## config.mk

```make
export PLATFORM = ihp-sg13g2
export DESIGN_NAME = multicycle_ctrl
export DESIGN_NICKNAME = d
export VERILOG_FILES = /design/src/rtl/ctrl_pkg.sv /design/src/rtl/mem_wait_timer.sv /design/src/rtl/multicycle_ctrl.sv
export SDC_FILE = /design/constraint.sdc
export NUM_CORES = 1
export LEC_CHECK = 0
export ABC_AREA = 0
export BUFFER_PORTS_ARGS = -buffer_cell sg13g2_buf_4
export CELL_PAD_IN_SITES_DETAIL_PLACEMENT = 0
export CELL_PAD_IN_SITES_GLOBAL_PLACEMENT = 2
export CORE_MARGIN = 17
export CORE_UTILIZATION = 26
export CTS_BUF_LIST = sg13g2_buf_8
export CTS_CLUSTER_DIAMETER = 50
export DETAILED_ROUTE_END_ITERATION = 8
export PLACE_DENSITY_LB_ADDON = 0.1
export SYNTH_ARGS = -nofsm -noshare
export SYNTH_HDL_FRONTEND = slang
export SYNTH_HIERARCHICAL = 1
export SYNTH_SLANG_ARGS = --single-unit
```

## constraint.sdc

```tcl
create_clock -name clk -period 0.8 [get_ports clk]
set_input_delay 0.08 -clock clk [delete_from_list [all_inputs] [get_ports clk]]
set_output_delay 0.08 -clock clk [all_outputs]
set_load 0.02 [all_outputs]
```

## src/rtl/ctrl_pkg.sv

```systemverilog
// ctrl_pkg: shared opcode, state and datapath-select encodings for multicycle_ctrl
package ctrl_pkg;
  localparam int WAIT_W = 8;
  typedef enum logic [3:0] {
    OP_NOP  = 4'd0,
    OP_ADD  = 4'd1,
    OP_ADDI = 4'd2,
    OP_LR   = 4'd3,
    OP_SR   = 4'd4,
    OP_BNEQ = 4'd5,
    OP_LI   = 4'd6,
    OP_SUB  = 4'd7,
    OP_BEQ  = 4'd8,
    OP_JMP  = 4'd9
  } opcode_e;
  typedef enum logic [3:0] {
    S_RESET     = 4'd0,
    S_IF        = 4'd1,
    S_ID        = 4'd2,
    S_R_EXE     = 4'd3,
    S_LR_ADDR   = 4'd4,
    S_SR_ADDR   = 4'd5,
    S_BRANCH    = 4'd6,
    S_JUMP      = 4'd7,
    S_MEM_READ  = 4'd9,
    S_MEM_WB    = 4'd10,
    S_MEM_STORE = 4'd11,
    S_ALU_WB    = 4'd12,
    S_ERROR     = 4'd13
  } state_e;
  typedef enum logic [1:0] {ALU_ADD = 2'd0, ALU_SUB = 2'd1, ALU_PASS_B = 2'd2} alu_op_e;
  typedef enum logic [1:0] {PC_ALU = 2'd0, PC_ALU_BUF = 2'd1, PC_JUMP = 2'd2, PC_RESET_VEC = 2'd3} pc_src_e;
  typedef enum logic [1:0] {SRC_B_REG = 2'd0, SRC_B_PLUS_1 = 2'd1, SRC_B_IMM = 2'd2} src_b_e;
endpackage

```

## src/rtl/mem_wait_timer.sv

```systemverilog
// mem_wait_timer: saturating data-memory wait counter with timeout compare
module mem_wait_timer
  import ctrl_pkg::*;
#(
  parameter int MEM_TIMEOUT = 15
) (
  input  logic clk,
  input  logic reset,
  input  logic clr,
  input  logic inc,
  output logic timeout
);
  logic [WAIT_W-1:0] cnt_q, cnt_d;
  always_comb cnt_d = clr ? '0 : inc ? cnt_q + {{(WAIT_W-1){1'b0}}, cnt_q != '1} : cnt_q;
  always_ff @(posedge clk) cnt_q <= reset ? '0 : cnt_d;
  // fires on the waiting cycle that brings the count up to MEM_TIMEOUT
  assign timeout = inc && cnt_q == WAIT_W'(MEM_TIMEOUT - 1);
endmodule

```

## src/rtl/multicycle_ctrl.sv

```systemverilog
// multicycle_ctrl: multicycle CPU control FSM; define CTRL_MEM_TIMEOUT_EN to enable the memory wait timeout
module multicycle_ctrl
  import ctrl_pkg::*;
#(
  parameter int WIDTH_OPCODE = 4,
  parameter int MEM_TIMEOUT  = 15
) (
  input  logic                    clk,
  input  logic                    reset,
  input  logic [WIDTH_OPCODE-1:0] opcode,
  input  logic                    zero,
  input  logic                    mem_ready,
  output logic                    IR_Write,
  output logic                    MemToReg,
  output logic                    Mem_Read_not_Write,
  output logic                    Mem_Select,
  output logic                    pc_write_enable,
  output logic                    alu_src_a,
  output logic                    RegWrite,
  output logic                    error,
  output logic [1:0]              PC_Source,
  output logic [1:0]              alu_src_b,
  output logic [1:0]              ALUop,
  output logic [3:0]              state_dbg
);
  state_e     state_q, state_d;
  logic [3:0] op;
  logic       take, timeout;
  // nonzero upper opcode bits map to 15, which is undefined
  assign op = (opcode >> 4) == '0 ? opcode[3:0] : 4'hF;
  assign take = (op == OP_BNEQ && !zero) || (op == OP_BEQ && zero);
  assign state_dbg = state_q;
`ifdef CTRL_MEM_TIMEOUT_EN
  logic in_mem;
  assign in_mem = state_q == S_MEM_READ || state_q == S_MEM_STORE;
  mem_wait_timer #(.MEM_TIMEOUT(MEM_TIMEOUT)) u_wait (
    .clk     (clk),
    .reset   (reset),
    .clr     (!in_mem),
    .inc     (in_mem && !mem_ready),
    .timeout (timeout)
  );
`else
  assign timeout = 1'b0 && MEM_TIMEOUT > 0;
`endif
  always_comb begin
    state_d = S_ERROR;
    case (state_q)
      S_RESET:     state_d = S_IF;
      S_IF:        state_d = S_ID;
      S_ID:
        case (op)
          OP_NOP:                          state_d = S_IF;
          OP_ADD, OP_ADDI, OP_LI, OP_SUB:  state_d = S_R_EXE;
          OP_LR:                           state_d = S_LR_ADDR;
          OP_SR:                           state_d = S_SR_ADDR;
          OP_BNEQ, OP_BEQ:                 state_d = S_BRANCH;
          OP_JMP:                          state_d = S_JUMP;
          default:                         state_d = S_ERROR;
        endcase
      S_R_EXE:     state_d = S_ALU_WB;
      S_LR_ADDR:   state_d = S_MEM_READ;
      S_SR_ADDR:   state_d = S_MEM_STORE;
      S_MEM_READ:  state_d = mem_ready ? S_MEM_WB : timeout ? S_ERROR : S_MEM_READ;
      S_MEM_STORE: state_d = mem_ready ? S_IF : timeout ? S_ERROR : S_MEM_STORE;
      S_MEM_WB, S_ALU_WB, S_BRANCH, S_JUMP: state_d = S_IF;
      default:     state_d = S_ERROR;
    endcase
  end
  always_ff @(posedge clk) state_q <= reset ? S_RESET : state_d;
  always_comb begin
    IR_Write           = 1'b0;
    MemToReg           = 1'b0;
    Mem_Read_not_Write = 1'b0;
    Mem_Select         = 1'b0;
    pc_write_enable    = 1'b0;
    alu_src_a          = 1'b0;
    RegWrite           = 1'b0;
    error              = 1'b0;
    PC_Source          = PC_ALU;
    alu_src_b          = SRC_B_REG;
    ALUop              = ALU_ADD;
    case (state_q)
      S_RESET: begin
        PC_Source          = PC_RESET_VEC;
        pc_write_enable    = 1'b1;
        Mem_Read_not_Write = 1'b1;
      end
      S_IF: begin
        IR_Write           = 1'b1;
        pc_write_enable    = 1'b1;
        alu_src_b          = SRC_B_PLUS_1;
        Mem_Read_not_Write = 1'b1;
      end
      S_ID: alu_src_b = SRC_B_IMM;
      S_R_EXE: begin
        alu_src_a = 1'b1;
        alu_src_b = (op == OP_ADDI || op == OP_LI) ? SRC_B_IMM : SRC_B_REG;
        ALUop     = op == OP_SUB ? ALU_SUB : op == OP_LI ? ALU_PASS_B : ALU_ADD;
      end
      S_LR_ADDR, S_SR_ADDR: begin
        alu_src_a = 1'b1;
        alu_src_b = SRC_B_IMM;
      end
      S_MEM_READ: begin
        Mem_Select         = 1'b1;
        Mem_Read_not_Write = 1'b1;
      end
      S_MEM_STORE: Mem_Select = 1'b1;
      S_MEM_WB: begin
        Mem_Select = 1'b1;
        RegWrite   = 1'b1;
        MemToReg   = 1'b1;
      end
      S_ALU_WB: RegWrite = 1'b1;
      S_BRANCH: begin
        alu_src_a       = 1'b1;
        ALUop           = ALU_SUB;
        pc_write_enable = take;
        PC_Source       = take ? PC_ALU_BUF : PC_ALU;
      end
      S_JUMP: begin
        pc_write_enable = 1'b1;
        PC_Source       = PC_JUMP;
      end
      S_ERROR: error = 1'b1;
      default: ;
    endcase
  end
endmodule

```

==> results.ini, run 1 <==
[floorplanning]
coreArea_mm2=0.00380
start_util_pct=27.6
dieArea_mm2=0.00951
die_h_um=97.5
taps=0
rows=16
boundaryPins=26
die_w_um=97.5

[route]
first_pass_iters=4
drtIter0Drc=35
antenna_left=0
vias=812
vias_per_cell=5.08
wl_per_cell_um=19.8
wirelength_mm=3.17
drc=0

[sta]
rsz0062_at_grt=true
slew_headroom_pct=94.6
fin_crit_sh_pct=116
setup_ws_ns=-0.128
setup_viol=18
max_slew.worst_pin.slew_ns=0.134
fin_skew_ns=0.00102
clock.fmax_mhz=1080
tns_ns=-1.56
hold_viol_final=0
drv_fanout=0
finalCriticalPeriod_ns=0.928
slew_violations=0

[clock_network]
path_clk_slew_ns=0.02
cts_made_buffers=3
clk_latency_ns=0.12
cts-root-buf=buf_8
htreeDepth=1
cts_max_path_buffers=2
cts_sinks=4
cts_tree=done

[place]
place_congestion=0.495
dp.cells=146
port_buffers=25
place_area_mm2=0.00165
dp_hpwl_mm=2.48

[grt]
antenna_found_initial=0
grt_pass1_vias=834
grt_max_degree=9
track_usage_pct=4.68
grt_remaining_overflow=0
grt_pass1_wl_mm=4.90

[layout]
fin_cells=160
largest_register_ffs=4
final_util_pct=53.2
antenna_cells=0
fin_area_mm2=0.00202
nets=170
drive_gt1_share_pct=45.0
syn_to_final_growth_pct=93.1

[setup_path]
crit_arrival_ns=0.85
cp_slowest_cell=dfrbpq_2
crit_required_ns=0.72
criticalPathCategory=flip-flop to output pin
start_kind=flip-flop
cp_top_family=simple AND/OR/NAND/NOR gates
crit_fanout=7
cp_cell_sequence=or2_1, and2_1, o21ai_1, and4_2, buf_8
path_buf_inv=1
crit_path_end_kind=output pin
max_stage_delay_ns=0.20

[logic_synthesis]
synth-seq-cells=4
syn-instance-count=93
syn_avg_cell_area_um2=11.3
yosysWarnings=3
ys_types=27
synth_area_mm2=0.00105
synth_seq_area_share_pct=18.7

[flow_run]
max-cap-violations=0

[status]
failed_checks=setup timing
status=finished with violations

[power_and_ir_drop]
power.density_mw_per_mm2=1510
peakVddDrop_mv=21.1
leakage_nw=125

[hold_path]
min_path_type=input pin to flip-flop

-- cell families after synthesis --
kind of cell,Yosys count,share of synthesized area [%]
AND/OR/NAND/NOR,52,44.1
AO/OA/AOI/OAI,19,17.6
buffers and inverters,11,9.86
XOR/XNOR,4,5.54
flip-flops,4,18.7
multiplexers,2,3.46
other,1,0.692
-- layout by cell type (no fill, tap or decap), types with 2 or more instances in the layout --
| cell | instances |
|---|---|
| a21oi_1 | 5 |
| a21oi_2 | 4 |
| a22oi_1 | 4 |
| and2_1 | 4 |
| buf_1 | 26 |
| buf_2 | 11 |
| buf_4 | 18 |
| buf_8 | 16 |
| dfrbpq_2 | 4 |
| inv_1 | 3 |
| mux2_1 | 2 |
| nand2_1 | 6 |
| nand2_2 | 4 |
| nand2b_1 | 5 |
| nor2_1 | 4 |
| nor2_2 | 5 |
| nor2b_1 | 7 |
| nor3_2 | 5 |
| o21ai_1 | 5 |
| or3_1 | 2 |
| tiehi | 4 |
| xor2_1 | 3 |
-- final cells by class --
| class | count | area (um^2) |
|---|---|---|
| inverter | 4 | 23.6 |
| sequential | 4 | 203 |
| fill | 253 | 1780 |
| tie | 4 | 29.0 |
| clock buffer | 3 | 70.8 |
| timing repair buffer | 68 | 856 |
| multi-input combinational | 77 | 842 |
-- per-layer routing --
layer   wire, um  share of wire [%]  global-route usage, %  up-vias
Metal5         0                  0                      0        -
Metal4        16               0.50                      0        0
Metal3      1360                 43                   7.22        9
Metal2      1790                 57                   12.1      356
Metal1         -                  -                      -      447
-- through the flow --
| stage | worst slack, ns | power [W] | hold WS (ns) |
|---|---|---|---|
| final | -0.128 | 0.00305 | 0.0953 |
| after global routing | -0.186 | 0.00323 | 0.0999 |
| after CTS | -0.137 | 0.00291 | 0.0977 |
| after detailed placement | -0.0566 | 0.00219 | 0.221 |
| after global placement | -0.0536 | 0.00219 | 0.222 |
| after floorplan | -0.00290 | 0.00140 | 0.133 |
-- synthesized netlist by cell type --
library cell	instances	area, um^2
a21oi_1	9	81.6
a221oi_1	1	14.5
a22oi_1	4	43.4
and2_1	4	36.3
and4_1	2	29.0
buf_1	1	7.26
buf_2	4	36.3
buf_4	1	14.5
buf_8	1	23.6
dfrbpq_1	4	196
inv_1	4	21.8
mux2_1	2	36.3
nand2_1	10	72.6
nand2b_1	6	54.4
nand3_1	1	9.07
nand4_1	1	10.9
nor2_1	8	58.1
nor2_2	1	10.9
nor2b_1	8	72.6
nor3_1	6	54.4
nor4_1	1	10.9
o21ai_1	5	45.4
or2_1	2	18.1
or3_1	2	25.4
tiehi	1	7.26
xnor2_1	1	14.5
xor2_1	3	43.5
-- final timing paths --
kind                                   start         endpoint  slack (ns)  cells past startpoint
worst max-delay path            state_dbg[1]  pc_write_enable       -0.13                      5
worst min-delay path                   reset     state_dbg[3]         0.1                      2
worst max register to register  state_dbg[2]     state_dbg[1]       -0.09                      6
worst min register to register  state_dbg[1]     state_dbg[2]        0.39                      2
-- power by group --
part,switching (W),internal (W)
sequential,0.0000671,0.000387
combinational,0.000998,0.00124
clock,0.0000769,0.000274
total,0.00114,0.00191
-- worst reg2reg max path: cells and delay by family, from the launching register on --
kind / cells / stage delay [ns]
simple gates: 2 / 0.18
flops: 1 / 0.20
buf+inv: 2 / 0.17
compound gates: 2 / 0.21
-- what timing repair did --
item                                    4_1_cts  5_1_grt
setup buffers                                 8        5
endpoints found under the hold margin         0        0
hold buffers                                  0        0
endpoints found under the setup margin       18       18
pin swaps                                     7        6
cloned                                        0        0
resized for setup                            22       20
No activity file was read; power rests on OpenSTA's default activity.
==> inputs of run 2 (changes only) <==
--- a/config.mk
+++ b/config.mk
@@ -7,6 +7,7 @@
 export LEC_CHECK = 0
 export ABC_AREA = 0
 export BUFFER_PORTS_ARGS = -buffer_cell sg13g2_buf_4
+export CAP_MARGIN = 5
 export CELL_PAD_IN_SITES_DETAIL_PLACEMENT = 0
 export CELL_PAD_IN_SITES_GLOBAL_PLACEMENT = 2
 export CORE_MARGIN = 17
@@ -15,6 +16,7 @@
 export CTS_CLUSTER_DIAMETER = 50
 export DETAILED_ROUTE_END_ITERATION = 8
 export PLACE_DENSITY_LB_ADDON = 0.1
+export RECOVER_POWER = 100
 export SYNTH_ARGS = -nofsm -noshare
 export SYNTH_HDL_FRONTEND = slang
 export SYNTH_HIERARCHICAL = 1
==> run 2 against run 1 <==
The run still ends with setup timing unresolved. Fmax did not move. Worst hold slack did not move. First-iteration DRC count up 2.9%. Count of clock-buffer cells in the layout unchanged. Worst setup slack stayed put. Critical path depth is the same. Register-to-register slack hardly changed. Power fell by 0.52%. Design area is 0.36% lower. Largest cell class unchanged.
==> results.ini, run 2 (synthesis gave the netlist of run 1 again) <==
[route]
drc=0  ; unchanged
top_layer_used=Metal4  ; unchanged
vias_per_cell=5.09  ; was 5.08
wl_metal2_mm=1.77  ; was 1.79 mm
route.metal3.wl_mm=1.37  ; was 1.36 mm
wirelength_mm=3.16  ; was 3.17 mm
drtIter0Drc=36  ; was 35
vias=814  ; was 812
antenna_left=0  ; unchanged
wl_per_cell_um=19.8  ; about the same
wl_metal4_um=31  ; was 16 um
first_pass_iters=4  ; unchanged

[sta]
clock.fmax_mhz=1080  ; unchanged
fin_skew_ns=0.00102  ; unchanged
rsz0062_at_grt=true  ; unchanged
setup_viol=18  ; unchanged
slew_violations=0  ; unchanged
fin_hold_ws_ns=0.0953  ; unchanged
setup_ws_ns=-0.128  ; unchanged
slew_headroom_pct=94.6  ; unchanged
finalCriticalPeriod_ns=0.928  ; unchanged
hold_viol_final=0  ; unchanged
drv_fanout=0  ; unchanged
max_slew.worst_pin.slew_ns=0.134  ; unchanged
fin_crit_sh_pct=116  ; unchanged

[clock_network]
cts_tree=done  ; unchanged
cts_made_buffers=3  ; unchanged
htreeDepth=1  ; unchanged
clk_latency_ns=0.12  ; about the same
cts_sinks=4  ; unchanged
cts_max_path_buffers=2  ; unchanged
path_clk_slew_ns=0.02  ; about the same
cts-root-buf=buf_8  ; unchanged

[grt]
antenna_found_initial=0  ; unchanged
grt_pass1_vias=834  ; unchanged
grt_max_degree=9  ; unchanged
grt_pass1_wl_mm=4.90  ; unchanged
track_usage_pct=4.68  ; unchanged
grt_remaining_overflow=0  ; unchanged

[floorplanning]
coreArea_mm2=0.00380  ; unchanged
die_h_um=97.5  ; unchanged
rows=16  ; unchanged
taps=0  ; unchanged
dieArea_mm2=0.00951  ; unchanged
boundaryPins=26  ; unchanged
die_w_um=97.5  ; unchanged
start_util_pct=27.6  ; unchanged

[place]
place_area_mm2=0.00165  ; unchanged
place_congestion=0.495  ; unchanged
port_buffers=25  ; unchanged
dp_hpwl_mm=2.48  ; unchanged

[power_and_ir_drop]
power.density_mw_per_mm2=1500  ; was 1510 mW/mm^2
leakage_nw=125  ; about the same
intPower_w=0.00189  ; was 0.00191 W
seq_power_share_pct=15.0  ; was 14.9%
peakVddDrop_mv=21.1  ; about the same
pwr-share-clk_pct=11.6  ; was 11.5%
switchingPower_w=0.00114  ; about the same
power_frac_comb_pct=73.4  ; was 73.6%
power_switching_share_pct=37.6  ; was 37.5%

[setup_path]
ff2ff_setup_slack_ns=-0.09  ; about the same
criticalPathCategory=flip-flop to output pin  ; unchanged
crit_arrival_ns=0.85  ; about the same
crit_required_ns=0.72  ; about the same
start_kind=flip-flop  ; unchanged
crit_fanout=7  ; unchanged
crit_path_end_kind=output pin  ; unchanged

[status]
failed_checks=setup timing  ; unchanged
status=finished with violations  ; unchanged

[layout]
layout_common_cells=buf_1, buf_4, buf_8, buf_2, nor2b_1  ; unchanged
antenna_cells=0  ; unchanged
fin_area_mm2=0.00202  ; about the same
syn_to_final_growth_pct=92.4  ; was 93.1%
nets=170  ; unchanged
final_common_cell=buf_1  ; unchanged
largest_register_ffs=4  ; unchanged
drive_gt1_share_pct=44.4  ; was 45.0%

[hold_path]
min_path_type=input pin to flip-flop  ; unchanged

[flow_run]
max-cap-violations=0  ; unchanged

[run 2: cell count changes in the layout (fill, tap and decap cells not counted)]
cell	delta
buf_1	+1
buf_4	-1
[run 2: cell type report]
cell class                 count  area, um^2
clock buffer                   3        70.8
multi-input combinational     77         842
fill                         254        1790
sequential                     4         203
timing repair buffer          68         849
tie                            4        29.0
inverter                       4        23.6
[run 2: worst paths after layout]
| check | startpoint | endpoint | cells after the start |
|---|---|---|---|
| setup / recovery | state_dbg[1] | pc_write_enable | 5 |
| hold reg to reg | state_dbg[1] | state_dbg[2] | 2 |
| hold / removal | reset | state_dbg[3] | 2 |
| setup reg to reg | state_dbg[2] | state_dbg[1] | 6 |
[run 2: worst max-delay path, stage by stage (launching register included)]
cell and delay (ns):
dfrbpq_2 0.20, or2_1 0.14, and2_1 0.08, o21ai_1 0.04, and4_2 0.19, buf_8 0.08
[run 2: power by group through the flow]
stage	logic, W	clock network [W]	registers (W)
3_3_place_gp	0.00173	0	0.000455
6_report	0.00223	0.000351	0.000454
4_1_cts	0.00210	0.000356	0.000454
5_1_grt	0.00239	0.000363	0.000464
2_1_floorplan	0.000924	0	0.000479
3_5_place_dp	0.00173	0	0.000458
[run 2: what timing repair did]
action / CTS / global route
hold buffers: 0 / 0
gates resized for setup: 22 / 20
pin swaps: 7 / 6
endpoints found under the setup margin: 18 / 18
setup buffers: 8 / 5
[run 2: per-stage QoR]
step / instances / util [%] / TNS (ns) / power, W / worst slack [ns]
2_1_floorplan: 96 / - / -0.00290 / 0.00140 / -0.00290
3_3_place_gp: 146 / 43.5 / -0.231 / 0.00219 / -0.0536
3_5_place_dp: 146 / 43.5 / -0.237 / 0.00219 / -0.0566
4_1_cts: 156 / 50.2 / -1.77 / 0.00291 / -0.137
5_1_grt: 160 / 53.1 / -2.42 / 0.00321 / -0.186
6_report: 160 / 53.1 / -1.56 / 0.00303 / -0.128
[run 2: layer usage]
metal,GRT usage [%],up-vias
Metal1,-,447
Metal3,7.22,11
Metal5,0,-
Metal2,12.1,356
Metal4,0,0
==> inputs of run 3 (changes only) <==
--- a/config.mk
+++ b/config.mk
@@ -5,13 +5,13 @@
 export SDC_FILE = /design/constraint.sdc
 export NUM_CORES = 1
 export LEC_CHECK = 0
-export ABC_AREA = 0
+export ABC_AREA = 1
 export BUFFER_PORTS_ARGS = -buffer_cell sg13g2_buf_4
 export CAP_MARGIN = 5
 export CELL_PAD_IN_SITES_DETAIL_PLACEMENT = 0
 export CELL_PAD_IN_SITES_GLOBAL_PLACEMENT = 2
 export CORE_MARGIN = 17
-export CORE_UTILIZATION = 26
+export CORE_UTILIZATION = 23
 export CTS_BUF_LIST = sg13g2_buf_8
 export CTS_CLUSTER_DIAMETER = 50
 export DETAILED_ROUTE_END_ITERATION = 8
==> run 3 against run 2 <==
The flow still finishes with violations (setup timing). Design area is 0.36% lower. Via count is 5.9% lower. Synthesized cell count is 4.3% higher. Count of clock-buffer cells in the layout stayed put. Flip-flop and latch count stayed put. Register-to-register slack hardly changed. Sequential share of layout area hardly changed. First-iteration DRC count is 83% higher. Clock skew is 0.00066 ns lower. Largest cell class unchanged. Final cell count is 5.6% higher. Sequential power is 3% higher. Critical path depth is 2 higher.
==> results.ini, run 3 <==
[route]
wirelength_mm=2.98  ; was 3.16 mm
wl_metal2_mm=1.84  ; was 1.77 mm
vias=766  ; was 814
wl_per_cell_um=17.6  ; was 19.8 um
antenna_left=0  ; unchanged
drtIter0Drc=66  ; was 36
drc=0  ; unchanged
route.metal3.wl_mm=1.14  ; was 1.37 mm
vias_per_cell=4.53  ; was 5.09
wl_metal4_um=0  ; was 31 um
first_pass_iters=2  ; was 4

[place]
dp_worst_setup_slack_ns=-0.100  ; was -0.0566 ns
dp_hpwl_mm=2.30  ; was 2.48 mm
place_congestion=0.439  ; was 0.495
dp.cells=151  ; was 146
port_buffers=25  ; unchanged

[clock_network]
path_clk_slew_ns=0.02  ; about the same
cts_made_buffers=3  ; unchanged
cts-root-buf=buf_8  ; unchanged
htreeDepth=1  ; unchanged
cts_sinks=4  ; unchanged
cts_max_path_buffers=2  ; unchanged
cts_tree=done  ; unchanged
cts_hold_buf=0  ; unchanged
clk_latency_ns=0.12  ; about the same

[sta]
clock.fmax_mhz=1060  ; was 1080 MHz
slew_violations=0  ; unchanged
max_slew.worst_pin.slew_ns=0.142  ; was 0.134 ns
setup_viol=18  ; unchanged
fin_crit_sh_pct=118  ; was 116%
drv_fanout=0  ; unchanged
hold_viol_final=0  ; unchanged
setup_ws_ns=-0.147  ; was -0.128 ns
rsz0062_at_grt=true  ; unchanged
fin_skew_ns=0.000361  ; was 0.00102 ns
slew_headroom_pct=94.3  ; was 94.6%
tns_ns=-1.64  ; was -1.56 ns
fin_hold_ws_ns=0.0944  ; was 0.0953 ns
finalCriticalPeriod_ns=0.947  ; was 0.928 ns

[logic_synthesis]
syn-instance-count=97  ; was 93
syn_avg_cell_area_um2=9.67  ; was 11.3 um^2
synth_area_um2=938  ; was 0.00105 mm^2
synth_seq_area_share_pct=20.9  ; was 18.7%
synth-seq-cells=4  ; unchanged
yosysWarnings=3  ; unchanged
synth_top_area_share_pct=20.9  ; was 18.7%
synth_top_cells_by_count=nand2_1, inv_1, nand3_1, nor2_1  ; was nand2_1, a21oi_1, nor2_1, nor2b_1
synth_most_common_cell=nand2_1  ; unchanged
synthTopCellsByArea=dfrbpq_1, nand2_1, nand3_1  ; was dfrbpq_1, a21oi_1, nand2_1
ys.flop_type=dfrbpq_1  ; unchanged
ys_types=19  ; was 27
synth_top_area_cell=dfrbpq_1  ; unchanged

[setup_path]
start_kind=flip-flop  ; unchanged
crit-reg2reg-launch=state_dbg[3]  ; was state_dbg[2]
cp_slowest_cell=dfrbpq_2  ; unchanged
path_buf_inv=5  ; was 1
setup.worst_path.start=state_dbg[3]  ; was state_dbg[1]
crit_arrival_ns=0.87  ; was 0.85 ns
r2r_cells=8  ; was 6
crit_fanout=4  ; was 7
max_stage_delay_ns=0.20  ; about the same
ff2ff_setup_slack_ns=-0.08  ; was -0.09 ns
crit_required_ns=0.72  ; about the same
crit_path_end_kind=output pin  ; unchanged
cp_cell_sequence=buf_8, inv_8, nand3_1, buf_1, buf_1, nand3_1, buf_4  ; was or2_1, and2_1, o21ai_1, and4_2, buf_8
cp_top_family=buffers and inverters  ; was simple AND/OR/NAND/NOR gates
cp_num_cells=7  ; was 5
rr_endpoint=state_dbg[3]  ; was state_dbg[1]
criticalPathCategory=flip-flop to output pin  ; unchanged

[floorplanning]
coreArea_mm2=0.00383  ; was 0.00380 mm^2
dieArea_mm2=0.00958  ; was 0.00951 mm^2
taps=0  ; unchanged
die_w_um=97.9  ; was 97.5 um
start_util_pct=24.5  ; was 27.6%
boundaryPins=26  ; unchanged
die_h_um=97.9  ; was 97.5 um
rows=16  ; unchanged

[hold_path]
hp-start=reset  ; unchanged
min_path_type=input pin to flip-flop  ; unchanged
hold_end=state_dbg[3]  ; unchanged
hold_depth=2  ; unchanged

[layout]
largest_register_ffs=4  ; unchanged
drive_gt1_share_pct=52.7  ; was 44.4%
syn_to_final_growth_pct=114  ; was 92.4%
nets=179  ; was 170
final_common_cell=buf_1  ; unchanged
fin_cells=169  ; was 160
antenna_cells=0  ; unchanged
layout_common_cells=buf_1, buf_8, nor2_2, nand3_1, buf_4  ; was buf_1, buf_4, buf_8, buf_2, nor2b_1

[grt]
grt_max_degree=7  ; was 9
antenna_found_initial=0  ; unchanged
grt_remaining_overflow=0  ; unchanged
track_usage_pct=4.46  ; was 4.68%
grt_pass1_wl_mm=4.74  ; was 4.90 mm
grt_pass1_vias=842  ; was 834

[power_and_ir_drop]
peakVddDrop_mv=23.4  ; was 21.1 mV
leakage_nw=130  ; was 125 nW
power.density_mw_per_mm2=1530  ; was 1500 mW/mm^2

[status]
status=finished with violations  ; unchanged
failed_checks=setup timing  ; unchanged

[flow_run]
max-cap-violations=0  ; unchanged

## run 3: cell types whose count changed in the layout (fill, tap and decap cells not counted), moves of 5 or more
cell,delta
nand3_1,+12
nor2_2,+9
nand2_2,+8
inv_1,+7
inv_2,+5
nor2b_1,-5
## run 3: repair_timing
action	CTS	global route
endpoints found under the setup margin	18	18
gates resized for setup	38	19
setup buffers	19	7
pin swaps	18	11
endpoints found under the hold margin	0	0
## run 3: power breakdown
part           total (W)  switching [W]  internal (W)
clock           0.000343      0.0000692      0.000274
combinational    0.00227        0.00104       0.00123
sequential      0.000466      0.0000716      0.000395
total            0.00307        0.00118       0.00190
## run 3: how the worst max path moves through the flow
stage,end,slack (ns)
3_3_place_gp,alu_src_b[1],-0.12
6_report,alu_src_b[1],-0.15
3_5_place_dp,ALUop[1],-0.10
2_1_floorplan,state_dbg[0],-0.02
5_1_grt,alu_src_b[1],-0.21
4_1_cts,ALUop[1],-0.15
## run 3: per-layer routing
layer	part of all wire [%]	global-route usage [%]
Metal4	0	0
Metal2	62	12.4
Metal3	38	6.22
Metal5	0	0
## run 3: logic make-up after synthesis
logic type,synth area share (%)
AND/OR/NAND/NOR,55.5
buffers and inverters,13.2
AO/OA/AOI/OAI,9.67
flip-flops,20.9
other,0.774
## run 3: final cells by class
cell class / instances / area (um^2)
multi-input combinational: 72 / 722
timing repair buffer: 67 / 847
sequential: 4 / 203
clock buffer: 3 / 70.8
tie: 4 / 29.0
inverter: 19 / 138
fill: 255 / 1820
## run 3: through the flow
| step | utilization (%) | area (um^2) | total power [W] |
|---|---|---|---|
| 6_report | 52.5 | 2010 | 0.00307 |
| 5_1_grt | 52.5 | 2010 | 0.00328 |
| 4_1_cts | 48.6 | 1860 | 0.00277 |
| 3_5_place_dp | 40.0 | 1530 | 0.00198 |
| 3_3_place_gp | 40.0 | 1530 | 0.00199 |
| 2_1_floorplan | - | 978 | 0.00120 |
